**config.mk**
```make
export PLATFORM = asap7
export DESIGN_NAME = pc_ir_unit_flat
export DESIGN_NICKNAME = d
export VERILOG_FILES = /design/src/rtl/pc_ir_unit_if.sv /design/src/rtl/pc_ir_unit.sv /design/src/flat_wrapper.sv
export SDC_FILE = /design/constraint.sdc
export NUM_CORES = 1
export LEC_CHECK = 0
export CAP_MARGIN = 20
export CORE_ASPECT_RATIO = 0.8
export CORE_UTILIZATION = 30
export CORNER = WC
export DETAILED_ROUTE_END_ITERATION = 16
export DONT_BUFFER_PORTS = 1
export GPL_TIMING_DRIVEN = 0
export HOLD_SLACK_MARGIN = 10.0
export PLACE_DENSITY = 0.5
export SETUP_SLACK_MARGIN = 40.0
export SLEW_MARGIN = 40
export SYNTH_ARGS = -nofsm -noshare
export SYNTH_HDL_FRONTEND = slang
export SYNTH_SLANG_ARGS = --single-unit
```
**constraint.sdc**
```tcl
# times in ps, capacitances in fF
create_clock -name clk -period 940 [get_ports clk]
set_input_delay 47 -clock clk [delete_from_list [all_inputs] [get_ports clk]]
set_output_delay 47 -clock clk [all_outputs]
set_load 2 [all_outputs]
```
**src/rtl/pc_ir_unit_if.sv**
```systemverilog
// Control/data bundle between the control unit, memory and the fetch stage.
// The master side drives the controls and operands; the slave side is pc_ir_unit.
interface pc_ir_unit_if #(
    parameter int DATA_W = 16,
    parameter int ADDR_W = 16,
    parameter int CNT_W  = 16
) ();
    logic              il_in;
    logic [1:0]        ps_in;
    logic              mm_in;
    logic [DATA_W-1:0] bus_a_in;
    logic [DATA_W-1:0] mem_data_in;
    logic              cnt_clr_in;
    logic [DATA_W-1:0] ins_out;
    logic [ADDR_W-1:0] pc_out;
    logic [ADDR_W-1:0] mem_addr_out;
    logic [CNT_W-1:0]  fetch_cnt_out;

    modport master (
        output il_in, ps_in, mm_in, bus_a_in, mem_data_in, cnt_clr_in,
        input  ins_out, pc_out, mem_addr_out, fetch_cnt_out
    );

    modport slave (
        input  il_in, ps_in, mm_in, bus_a_in, mem_data_in, cnt_clr_in,
        output ins_out, pc_out, mem_addr_out, fetch_cnt_out
    );
endinterface

```
**src/rtl/pc_ir_unit.sv**
```systemverilog
// Instruction-fetch stage: program counter, instruction register, memory address mux
// and a saturating count of instruction-register loads.
module pc_ir_unit #(
    parameter int                DATA_W = 16,
    parameter int                ADDR_W = 16,
    parameter logic [ADDR_W-1:0] RST_PC = {ADDR_W{1'b0}},
    parameter int                CNT_W  = 16
) (
    input  logic            clk,
    input  logic            rst_n,
    pc_ir_unit_if.slave     bus
);

    localparam logic [1:0] PS_HOLD = 2'b00;
    localparam logic [1:0] PS_INC  = 2'b01;
    localparam logic [1:0] PS_REL  = 2'b10;
    localparam logic [1:0] PS_JMP  = 2'b11;

    localparam logic [ADDR_W-1:0] PC_ONE  = {{(ADDR_W-1){1'b0}}, 1'b1};
    localparam logic [CNT_W-1:0]  CNT_ONE = {{(CNT_W-1){1'b0}}, 1'b1};
    localparam logic [CNT_W-1:0]  CNT_MAX = {CNT_W{1'b1}};

    logic [DATA_W-1:0] ir_r;
    logic [ADDR_W-1:0] pc_r;
    logic [CNT_W-1:0]  cnt_r;
    logic [ADDR_W-1:0] pc_next_s;
    logic [ADDR_W-1:0] mem_addr_s;

    // The branch offset is split across IR[8:6] and IR[2:0]; sign-extend it to PC width.
    function automatic logic [ADDR_W-1:0] branch_offset(input logic [5:0] off);
        return {{(ADDR_W-6){off[5]}}, off};
    endfunction

    // Next-PC selection; the relative offset always comes from the IR held before this edge.
    always_comb begin
        pc_next_s = pc_r;
        case (bus.ps_in)
            PS_HOLD: pc_next_s = pc_r;
            PS_INC:  pc_next_s = pc_r + PC_ONE;
            PS_REL:  pc_next_s = pc_r + branch_offset({ir_r[8:6], ir_r[2:0]});
            PS_JMP:  pc_next_s = bus.bus_a_in[ADDR_W-1:0];
            default: pc_next_s = pc_r;
        endcase
    end

    // Memory address mux stays live through reset so memory can be driven from bus A at any time.
    always_comb begin
        mem_addr_s = pc_r;
        if (bus.mm_in) begin
            mem_addr_s = pc_r;
        end else begin
            mem_addr_s = bus.bus_a_in[ADDR_W-1:0];
        end
    end

    // Program counter register.
    always_ff @(posedge clk or negedge rst_n) begin
        if (!rst_n) begin
            pc_r <= RST_PC;
        end else begin
            pc_r <= pc_next_s;
        end
    end

    // Instruction register.
    always_ff @(posedge clk or negedge rst_n) begin
        if (!rst_n) begin
            ir_r <= {DATA_W{1'b0}};
        end else if (bus.il_in) begin
            ir_r <= bus.mem_data_in;
        end else begin
            ir_r <= ir_r;
        end
    end

    // Saturating fetch counter; a clear wins over a simultaneous load.
    always_ff @(posedge clk or negedge rst_n) begin
        if (!rst_n) begin
            cnt_r <= {CNT_W{1'b0}};
        end else if (bus.cnt_clr_in) begin
            cnt_r <= {CNT_W{1'b0}};
        end else if (bus.il_in && (cnt_r != CNT_MAX)) begin
            cnt_r <= cnt_r + CNT_ONE;
        end else begin
            cnt_r <= cnt_r;
        end
    end

    assign bus.ins_out       = ir_r;
    assign bus.pc_out        = pc_r;
    assign bus.fetch_cnt_out = cnt_r;
    assign bus.mem_addr_out  = mem_addr_s;

endmodule

```
**src/flat_wrapper.sv**
```systemverilog
// flat-port wrapper written by rule: the top's interface ports become plain ports
module pc_ir_unit_flat 
#(
    parameter int                DATA_W = 16,
    parameter int                ADDR_W = 16,
    parameter logic [ADDR_W-1:0] RST_PC = {ADDR_W{1'b0}},
    parameter int                CNT_W  = 16
)
  (clk, rst_n, bus_il_in, bus_ps_in, bus_mm_in, bus_bus_a_in, bus_mem_data_in, bus_cnt_clr_in, bus_ins_out, bus_pc_out, bus_mem_addr_out, bus_fetch_cnt_out);
  pc_ir_unit_if #(.DATA_W(DATA_W), .ADDR_W(ADDR_W), .CNT_W(CNT_W)) bus_i ();
  input  logic clk;
  input  logic rst_n;
  input wire logic [$bits(bus_i.il_in)-1:0] bus_il_in;
  input wire logic [$bits(bus_i.ps_in)-1:0] bus_ps_in;
  input wire logic [$bits(bus_i.mm_in)-1:0] bus_mm_in;
  input wire logic [$bits(bus_i.bus_a_in)-1:0] bus_bus_a_in;
  input wire logic [$bits(bus_i.mem_data_in)-1:0] bus_mem_data_in;
  input wire logic [$bits(bus_i.cnt_clr_in)-1:0] bus_cnt_clr_in;
  output wire logic [$bits(bus_i.ins_out)-1:0] bus_ins_out;
  output wire logic [$bits(bus_i.pc_out)-1:0] bus_pc_out;
  output wire logic [$bits(bus_i.mem_addr_out)-1:0] bus_mem_addr_out;
  output wire logic [$bits(bus_i.fetch_cnt_out)-1:0] bus_fetch_cnt_out;
  assign bus_i.il_in = bus_il_in;
  assign bus_i.ps_in = bus_ps_in;
  assign bus_i.mm_in = bus_mm_in;
  assign bus_i.bus_a_in = bus_bus_a_in;
  assign bus_i.mem_data_in = bus_mem_data_in;
  assign bus_i.cnt_clr_in = bus_cnt_clr_in;
  assign bus_ins_out = bus_i.ins_out;
  assign bus_pc_out = bus_i.pc_out;
  assign bus_mem_addr_out = bus_i.mem_addr_out;
  assign bus_fetch_cnt_out = bus_i.fetch_cnt_out;
  pc_ir_unit #(.DATA_W(DATA_W), .ADDR_W(ADDR_W), .RST_PC(RST_PC), .CNT_W(CNT_W)) u_core (.clk(clk), .rst_n(rst_n), .bus(bus_i));
endmodule
```
Word level (Yosys, flattened, before mapping) --
Index checks and enable logic that the tools add are counted.
Operators by class: add/sub/neg operators 3, eq/ne operators 4, muxes and demuxes 4, reduce and logical (&&, ||, !) cells 3
Operator list (count):
- two-way mux 16 bit | 3
- case mux 16 bit (3 select lines) | 1
- adder 16 x 1 -> 16 bit, second input constant | 2
- adder 16 bit | 1
- inequality test 16 bit, second input constant | 1
- == test 2 bit, second input constant | 2
- == test 2 x 1 -> 1 bit, second input constant | 1
- zero test 2 bit | 1
- nonzero test 2 bit | 1
- logical AND 1 bit | 1
Storage, ports and cells: bits in registers 48, bits of input ports 39, output and inout port bits 64, word-level logic and storage cells 17

Logic depth before layout (Yosys ltp) --
Gate-level depths: netlist of run 1.
word-level depth 4, gate-level depth with buffers 12, mapped depth without buffers 11

Least setup slack after synthesis of run 1 --
No wires, ideal clock.
kind input -> register, start point in bus_ps_in[1], end point reg u_core.pc_r[10], in the netlist u_core.bus.pc_out[10], library setup time 13.2 ps, arrival time 643.1 ps, data required time 926.8 ps, setup slack 283.8 ps, stages on the path 12, buffers on the path 1, cells stage by stage INVx1 -> NAND2x1 -> AO21x1 -> FAx1 -> OA211x2 -> OR4x1 -> AND4x1 -> BUFx2 -> OR4x1 -> OA21x2 -> MAJx2 -> AO221x1
On the way: cells in the longest elaborated chain, start to end 2, elaborated cells between the ends (all ways) 5, those cells by class 3 x eq/ne; 1 x mux; 1 x reduce/logical
RTL lines:
- start, declared | RTL line flat_wrapper.sv:14 | input wire logic [$bits(bus_i.ps_in)-1:0] bus_ps_in;
- == test 2 x 1 -> 1 bit or == test 2 bit (tied branches) | RTL line pc_ir_unit.sv:37 | case (bus.ps_in)
- case mux 16 bit (3 select lines) | RTL line pc_ir_unit.sv:37
- end signal, assigned | RTL line pc_ir_unit.sv:61 | pc_r <= pc_next_s;
- end, declared | RTL line pc_ir_unit.sv:24 | logic [ADDR_W-1:0] pc_r;
Several ways; a longest one is shown, not always the timed one. A chain may end at the register's enable or synchronous reset.

Worst setup path in the final report of run 1 --
start point reg u_core.ir_r[0], in the netlist u_core.bus.ins_out[0], end point reg u_core.pc_r[12], in the netlist u_core.bus.pc_out[12]
On the way: cells in the longest elaborated chain, start to end 2
RTL lines:
- start, declared | RTL line pc_ir_unit.sv:23 | logic [DATA_W-1:0] ir_r;
- start signal, assigned | RTL line pc_ir_unit.sv:68 | ir_r <= {DATA_W{1'b0}};
- start signal, assigned | RTL line pc_ir_unit.sv:70 | ir_r <= bus.mem_data_in;
- start signal, assigned | RTL line pc_ir_unit.sv:72 | ir_r <= ir_r;
- adder 16 bit | RTL line pc_ir_unit.sv:40 | PS_REL: pc_next_s = pc_r + branch_offset({ir_r[8:6], ir_r[2:0]});
- case mux 16 bit (3 select lines) | RTL line pc_ir_unit.sv:37
No other way between the ends.

==> flow_summary.json, run 1 <==
{
  "ant_nets": 0,
  "insertion_delay_ps": 87,
  "setup_viol": 0,
  "critPathKind": "reg2reg",
  "syn_inst": 451,
  "ys_async_sr_fraction_pct": 100.0,
  "worst-endpoint-arrival_ps": 736,
  "period_minus_slack_ps": 674.5,
  "viasPerCell": 6.941,
  "fin_ws_ps": 265.5,
  "p_leak_uw": 0.6593,
  "cts.sinks": 48,
  "grt_pass1_wl_um": 2273,
  "overflow": 0,
  "routed-wl-m4_um": 156,
  "htree_levels": 2,
  "drc": 0,
  "synth_seq_cells": 48,
  "synth_area_per_cell_um2": 0.1229,
  "m2_length_um": 615,
  "cts_root_buf": "BUFx4",
  "endpoint_kind": "flop",
  "nNetsFinal": 614,
  "synth_top_area_share_pct": 32.82,
  "pre_cts_ws_ps": 212.3,
  "wl_m3_um": 664,
  "setup_tns_ps": 0,
  "maxCapViolCount": 0,
  "synth_common_cells": "INVx1 (67), AO21x1 (60), DFFASRHQNx1 (48)",
  "drive_gt1_share_pct": 38.26,
  "cts_hold_buf": 66,
  "max-vdd-ir-drop_v": 0.0008767,
  "status": "complete, no violations",
  "fin_crit_sh_pct": 71.76,
  "start_kind": "flop",
  "cts_tree": "done",
  "utilization_pct": 36.91,
  "hpwlAfterDp_um": 1083,
  "start_util_pct": 30.86,
  "ys_seq_area_share_pct": 32.82,
  "path_max_fanout": 8,
  "cts.clk_slew.worst_paths_ps": 45,
  "synth_most_common_cell": "INVx1",
  "globalRouteTotalUtil_pct": 7.442,
  "vias": 4602,
  "dieHeight_um": 14.16,
  "grt_pass1_vias": 4285,
  "rsz0062_at_grt": "false",
  "synth-main-ff-cell": "DFFASRHQNx1",
  "fill_cells": 930,
  "yosys-top-cells-area": "DFFASRHQNx1 (33%), AO21x1 (9.5%), AND2x2 (7.1%)",
  "drv_slew": 0,
  "finalInstanceArea_um2": 66.30,
  "row_count": 44,
  "wl_um": 1484,
  "coreArea_um2": 179.6,
  "relSlewSlack_pct": 46.61,
  "powerDensity_mw_per_mm2": 2723,
  "grt_max_degree": 49,
  "crit_required_ps": 1002,
  "finalHoldViolations": 0,
  "io_pins": 103,
  "gp_congestion": 0.5728,
  "netlist-cell-type-count": 44,
  "worstMarginPinSlew_ps": 170.9,
  "synth_top_area_cell": "DFFASRHQNx1",
  "place_area_um2": 60.06,
  "antenna_cells": 0,
  "clock_skew_ps": 6.182,
  "routedWlPerCell_um": 2.238,
  "yosys_warnings": 1,
  "dr.pass1.iters": 4,
  "syn_area_um2": 55.43,
  "die_w_um": 17.20,
  "drt_iter0_drc": 101,
  "die_area_um2": 243.5,
  "areaGrowthSynthToFinish_pct": 19.60,
  "cts_buffers": 5,
  "hold_class": "in2reg",
  "cts_max_path_buffers": 2,
  "postCtsSetupBuffers": 0,
  "port_buffers": 0,
  "fmax_mhz": 1483
}
==> per-stage QoR <==
step	instances	hold slack, ps	power [µW]
3_3_place_gp	586	22.10	143.3
5_1_grt	663	14.10	188.6
6_report	663	19.02	180.5
2_1_floorplan	498	18.75	133.8
4_1_cts	660	11.66	181.6
3_5_place_dp	586	22.10	144.3
==> kinds of logic (layout without fill, tap and decap cells) <==
logic type | count (synthesis) | count (layout) | share of synthesized area (%)
flip-flops | 48 | 48 | 32.82
other | 1 | 48 | 0.07891
XOR/XNOR | 17 | 17 | 4.945
AND/OR/NAND/NOR | 153 | 153 | 25.43
adder cells (fa/ha/maj) | 7 | 7 | 1.789
buffers and inverters | 97 | 174 | 9.495
AO/OA/AOI/OAI | 128 | 128 | 25.43
==> final cells by class <==
class                      instances  area [µm²]  share of cell area, %
multi-input combinational        305       31.93                  48.16
buffer                            29       2.274                  3.431
sequential                        48       18.20                  27.45
tie                               48       2.100                  3.167
inverter                          68       2.989                  4.508
clock inverter                     1      0.1166                 0.1759
clock buffer                       7      0.8894                  1.342
tap                               88       2.566                  3.871
timing repair buffer              69       5.234                  7.895
==> placed cells by master, fill, tap and decap left out, drive strengths merged, types with 2 or more instances in the layout <==
| cell | Yosys | layout |
|---|---|---|
| OA21 | 11 | 11 |
| OR3 | 13 | 13 |
| NOR2 | 11 | 11 |
| TIEHI | 1 | 48 |
| AO21 | 60 | 60 |
| INV | 68 | 69 |
| OR5 | 3 | 3 |
| OR2 | 12 | 12 |
| AOI211 | 3 | 3 |
| MAJ | 6 | 6 |
| OAI21 | 11 | 11 |
| NOR3 | 2 | 2 |
| AND4 | 8 | 8 |
| OR4 | 8 | 8 |
| XNOR2 | 16 | 16 |
| AND3 | 25 | 25 |
| NAND2 | 25 | 25 |
| AO221 | 4 | 4 |
| AND2 | 45 | 45 |
| AOI21 | 7 | 7 |
| BUF | 29 | 105 |
| OA211 | 13 | 13 |
| OAI22 | 6 | 6 |
| AO32 | 3 | 3 |
| DFFASRHQN | 48 | 48 |
| AOI22 | 2 | 2 |
==> sequential cells by signal (all words and copies together), names as in the netlist <==
register and count:
u_core.bus.fetch_cnt_out 16, u_core.bus.pc_out 16, u_core.bus.ins_out 16
==> routing by layer <==
metal  vias up  GRT usage, %  part of all wire (%)
M7           -             0                     0
M6           0             0                     0
M5           0         1.764                   3.2
M4          47         3.564                    11
M3         269         13.92                    45
M2        2571         17.08                    41
M1        1715             -                     -
==> critical path, cell delays in order, from the launching register on <==
cell and delay, ps:
DFFASRHQNx1 122, AO21x1 51, FAx1 87, OA211x2 67, OR4x1 30, AND4x1 45, BUFx2 51, NAND3x1 18
OA211x2 57, XNOR2x2 45, OA222x2 47, BUFx2 27
==> final timing paths <==
kind | start | to | slack [ps] | cells past startpoint
max | u_core.bus.ins_out[0] | u_core.bus.pc_out[12] | 265 | 11
min | bus_bus_a_in[10] | u_core.bus.pc_out[10] | 19 | 3
max reg2reg | u_core.bus.ins_out[0] | u_core.bus.pc_out[12] | 265 | 11
min reg2reg | u_core.bus.fetch_cnt_out[2] | u_core.bus.fetch_cnt_out[3] | 106 | 2
max in group asynchronous | rst_n | u_core.bus.ins_out[7] | 852 | 4
min in group asynchronous | rst_n | u_core.bus.pc_out[10] | 33 | 4
==> power breakdown <==
part	internal [µW]	leakage (µW)	total (µW)	switching [µW]
Combinational	46.5	0.535	99.8	52.7
Clock	14.5	0.0179	31.5	16.9
Sequential	44.0	0.107	49.3	5.17
Total	105	0.659	181	74.8
(Power assumes the default switching activity.)
==> run 2, diff against run 1 <==
==> constraint.sdc (replaced) <==
# times in ps, capacitances in fF
create_clock -name clk -period 640 [get_ports clk]
set_input_delay 32 -clock clk [delete_from_list [all_inputs] [get_ports clk]]
set_output_delay 32 -clock clk [all_outputs]
set_load 2 [all_outputs]
==> run 2 against run 1 <==
Compared with the run above: core utilization up 0.93 points; die area unchanged; register-to-register slack worse by 210 ps; total power up 46%; sequential power up 46%; sequential share of layout area down 0.67 points; global-route usage about the same; worst setup slack worse by 210 ps; cell area up 2.5%; count of clock-buffer cells in the layout down 1; fmax up 15%.
==> flow_summary.json, run 2 (synthesized netlist as in run 1, its figures left out) <==
{
  "overflow": 0,
  "setup_viol": 0,
  "worst-endpoint-arrival_ps": 671,
  "start_util_pct": 30.86,
  "cts.sinks": 48,
  "maxCapViolCount": 0,
  "cts_root_buf": "BUFx4",
  "p_leak_uw": 0.6838,
  "vias": 4620,
  "routed-wl-m4_um": 147,
  "antenna_cells": 0,
  "max-vdd-ir-drop_v": 0.001375,
  "m2_length_um": 640,
  "period_minus_slack_ps": 586.2,
  "endpoint_kind": "flop",
  "coreArea_um2": 179.6,
  "nNetsFinal": 636,
  "ff2ff_path_depth": 11,
  "critPathKind": "reg2reg",
  "min_path_cells": 4,
  "hold_class": "in2reg",
  "drive_gt1_share_pct": 41.04,
  "routedWlPerCell_um": 2.190,
  "die_area_um2": 243.5,
  "worstMarginPinSlew_ps": 128.6,
  "fin_ws_ps": 53.77,
  "io_pins": 103,
  "drt_iter0_drc": 77,
  "port_buffers": 0,
  "cts_tree": "done",
  "cts.clk_slew.worst_paths_ps": 46,
  "areaGrowthSynthToFinish_pct": 22.59,
  "whs_ps": 13.41,
  "globalRouteTotalUtil_pct": 7.468,
  "wl_um": 1500,
  "grt_pass1_wl_um": 2295,
  "clock_skew_ps": 7.336,
  "powerDensity_mw_per_mm2": 3875,
  "gp_congestion": 0.5684,
  "finalHoldViolations": 0,
  "pre_cts_ws_ps": 0.4388,
  "row_count": 44,
  "crit_required_ps": 725,
  "grt_pass1_vias": 4349,
  "path_max_fanout": 8,
  "fmax_mhz": 1706,
  "drv_slew": 0,
  "relSlewSlack_pct": 59.81,
  "dr.pass1.iters": 3,
  "grt_max_degree": 49,
  "cts_max_path_buffers": 2,
  "viasPerCell": 6.745,
  "ant_nets": 0,
  "cts_buffers": 5,
  "hpwlAfterDp_um": 1079,
  "status": "complete, no violations",
  "fin_crit_sh_pct": 91.60,
  "rsz0062_at_grt": "true",
  "layout_commonest_cell": "BUFx2",
  "dieHeight_um": 14.16,
  "htree_levels": 2,
  "insertion_delay_ps": 88,
  "start_kind": "flop",
  "drc": 0,
  "mostFrequentLayoutCells": "BUFx2 (112), INVx1 (66), AO21x1 (60)",
  "wl_m3_um": 669,
  "die_w_um": 17.20
}
run 2: cell count changes in the layout (fill, tap and decap cells not counted), sizes merged:
cell / delta
INV: +1
BUF: +21
run 2: power breakdown:
| group | switching [µW] | internal, µW |
|---|---|---|
| combinational | 78.8 | 70.8 |
| clock | 24.7 | 16.6 |
| sequential | 7.12 | 64.7 |
run 2: metal layers:
metal	track usage [%]	vias to the layer above	share of wire [%]
M3	14.29	256	45
M6	0	0	0
M4	3.294	50	9.8
M5	1.439	0	2.8
M2	17.31	2555	43
M7	0	-	0
M1	-	1759	-
run 2: stage by stage:
stage	cells	utilization (%)	instance area, µm²	total power [µW]	setup TNS (ps)
floorplan	498	-	57.58	196.5	0
CTS	677	37.46	67.29	263.3	0
finish	685	37.83	67.96	263.4	0
detailed placement	586	33.48	60.14	211.5	0
global route	685	37.83	67.96	275.3	0
global placement	586	33.48	60.14	210.4	-3.188
run 2: final timing paths:
check                                             from  slack, ps                          end
min                                     bus_cnt_clr_in         13  u_core.bus.fetch_cnt_out[4]
max in group asynchronous                        rst_n        574       u_core.bus.ins_out[14]
min reg2reg                u_core.bus.fetch_cnt_out[2]        108  u_core.bus.fetch_cnt_out[3]
max                              u_core.bus.ins_out[1]         54        u_core.bus.pc_out[10]
min in group asynchronous                        rst_n         19        u_core.bus.pc_out[13]
max reg2reg                      u_core.bus.ins_out[1]         54        u_core.bus.pc_out[10]
run 2: final cells by class:
class | count | area (µm²)
tie cells | 48 | 2.100
clock buffers | 6 | 0.6853
repair buffers | 91 | 6.867
plain buffers | 29 | 2.318
well taps | 88 | 2.566
inverters | 68 | 3.003
multi-input cells | 305 | 32.05
fillers | 947 | 111.7
clock inverters | 2 | 0.1750
flip-flops and latches | 48 | 18.20
run 2: repair_timing:
| action | CTS | global route |
|---|---|---|
| hold endpoints to repair | 89 | 0 |
| pin swaps | 3 | 0 |
| setup endpoints to repair | 11 | 7 |
| setup buffers | 8 | 8 |
| hold buffers | 75 | 0 |
run 2: worst max-delay path, stage by stage (launching register included):
cell	delay, ps
DFFASRHQNx1	98
AO21x1	43
FAx1	34
BUFx3	41
OA211x2	54
OR4x1	63
AND4x1	31
BUFx4f	38
OR4x1	60
OA21x2	34
MAJx2	43
AO221x1	43
==> run 3, diff against run 2 <==
--- a/config.mk
+++ b/config.mk
@@ -14,6 +14,7 @@
 export GPL_TIMING_DRIVEN = 0
 export HOLD_SLACK_MARGIN = 10.0
 export PLACE_DENSITY = 0.5
+export RECOVER_POWER = 25
 export SETUP_SLACK_MARGIN = 40.0
 export SLEW_MARGIN = 40
 export SYNTH_ARGS = -nofsm -noshare
==> run 3 against run 2 <==
Compared with the run above: the run now ends with max-slew violations unresolved; hold slack unchanged; combinational power about the same; total power hardly changed; largest power group unchanged.
==> flow_summary.json, run 3 (synthesized netlist as in run 1, its figures left out) <==
{
  "m4_usage_pct": 3.294,
  "wl_um": 1500,
  "routedWlPerCell_um": 2.190,
  "cts_max_path_buffers": 2,
  "path_max_fanout": 8,
  "maxCapViolCount": 0,
  "die_area_um2": 243.5,
  "fill_cells": 951,
  "cpLargestDelayFamily": "compound AO/OA/AOI/OAI gates",
  "grt_use_m2_pct": 17.31,
  "viasPerCell": 6.745,
  "areaGrowthSynthToFinish_pct": 22.28,
  "worstPathCellList": "AO21x1, FAx1, BUFx3, OA211x2, OR4x1, AND4x1, BUFx4f, OR4x1, OA21x2, MAJx2, AO221x1",
  "overflow": 0,
  "insertion_delay_ps": 88,
  "clock_skew_ps": 7.336,
  "fmax_mhz": 1706,
  "drive_gt1_share_pct": 41.04,
  "m3_usage_pct": 14.29,
  "gp_congestion": 0.5684,
  "worst-endpoint-arrival_ps": 671,
  "rsz0062_at_grt": "true",
  "grt_max_degree": 49,
  "start_util_pct": 30.86,
  "power_uw": 263.2,
  "endpoint_kind": "flop",
  "grt.busiest_layer": "M2",
  "vias": 4620,
  "globalRouteTotalUtil_pct": 7.468,
  "setup_tns_ps": 0,
  "hpwlAfterDp_um": 1079,
  "coreArea_um2": 179.6,
  "mostFrequentLayoutCells": "BUFx2 (113), INVx1 (66), AO21x1 (60)",
  "hold_class": "in2reg",
  "critPathKind": "reg2reg",
  "setup_viol": 0,
  "htree_levels": 2,
  "grt_pass1_vias": 4349,
  "crit_required_ps": 725,
  "worstMarginPinSlew_ps": 343.4,
  "cts.clk_slew.worst_paths_ps": 46,
  "drt_iter0_drc": 77,
  "grt_pass1_wl_um": 2295,
  "dr.pass1.iters": 3,
  "io_pins": 103,
  "antenna_cells": 0,
  "fin_crit_sh_pct": 91.58,
  "dieHeight_um": 14.16,
  "drc": 0,
  "nNetsFinal": 636,
  "port_buffers": 0,
  "cts.sinks": 48,
  "cpPeakStageDelay_ps": 98,
  "violations": "max-slew violations",
  "max-vdd-ir-drop_v": 0.001375,
  "p_leak_uw": 0.6798,
  "cts_tree": "done",
  "cts_root_buf": "BUFx4",
  "die_w_um": 17.20,
  "start_kind": "flop",
  "layout_commonest_cell": "BUFx2",
  "row_count": 44,
  "crit_path_top_delay_cell": "DFFASRHQNx1",
  "drv_slew": 49,
  "relSlewSlack_pct": -7.304,
  "powerDensity_mw_per_mm2": 3883,
  "cts_buffers": 5,
  "path_buf_inv": 2,
  "status": "complete, but fails checks",
  "period_minus_slack_ps": 586.1,
  "finalHoldViolations": 0,
  "ant_nets": 0,
  "crit_top_cell": "OR4x1"
}
-- run 3: cell count changes in the layout (fill, tap and decap cells not counted) --
| cell | before | now |
|---|---|---|
| BUFx2 | 112 | 113 |
| BUFx4 | 5 | 6 |
| BUFx8 | 3 | 1 |
-- run 3: timing repair --
| action | CTS | global route |
|---|---|---|
| pin swaps | 3 | 0 |
| endpoints found under the hold margin | 89 | 0 |
| setup buffers | 8 | 8 |
| hold buffers | 75 | 0 |
| gates cloned | 0 | 0 |
| endpoints found under the setup margin | 11 | 7 |
-- run 3: final timing paths --
kind                                               end  depth (start not counted)  slack, ps                   startpoint
max                              u_core.bus.pc_out[10]                         11         54        u_core.bus.ins_out[1]
min                        u_core.bus.fetch_cnt_out[4]                          4         13               bus_cnt_clr_in
max reg2reg                      u_core.bus.pc_out[10]                         11         54        u_core.bus.ins_out[1]
min reg2reg                u_core.bus.fetch_cnt_out[3]                          2        108  u_core.bus.fetch_cnt_out[2]
max in group asynchronous       u_core.bus.ins_out[14]                          4        476                        rst_n
min in group asynchronous        u_core.bus.pc_out[13]                          4         87                        rst_n
-- run 3: metal layers --
metal  vias to the layer above  part of all wire (%)  wire (µm)
M1                        1759                     -          -
M2                        2554                    43        638
M3                         257                    45        669
M4                          50                   9.9        149
M5                           0                   2.8         42
M6                           0                     0          0
M7                           -                     0          0
-- run 3: through the flow --
step	cell area, µm²	worst slack, ps	hold WS (ps)	util, %	instances
4_1_cts	67.29	51.92	11.59	37.46	677
6_report	67.78	53.88	13.41	37.74	685
5_1_grt	67.78	36.05	10.29	37.74	685
3_3_place_gp	60.14	-3.188	7.402	33.48	586
2_1_floorplan	57.58	43.58	3.752	-	498
3_5_place_dp	60.14	0.4388	7.309	33.48	586
-- run 3: power breakdown --
group	internal, µW	switching (µW)
Combinational	70.5	78.8
Clock	16.6	24.7
Sequential	64.7	7.12
Total	152	111
-- run 3: final cells by class --
type,instances,area [µm²],area share (%)
inverter,68,3.003,4.431
buffer,29,2.318,3.420
tap,88,2.566,3.786
clock inverter,2,0.1750,0.2581
clock buffer,6,0.6853,1.011
multi-input combinational,305,32.05,47.28
timing repair buffer,91,6.692,9.873
tie,48,2.100,3.097
sequential,48,18.20,26.84
-- run 3: worst register-to-register path, stage by stage, from the launching register on --
cell         delay [ps]
DFFASRHQNx1          98
AO21x1               43
FAx1                 34
BUFx3                41
OA211x2              54
OR4x1                63
AND4x1               31
BUFx4f               38
OR4x1                62
OA21x2               34
MAJx2                43
AO221x1              43
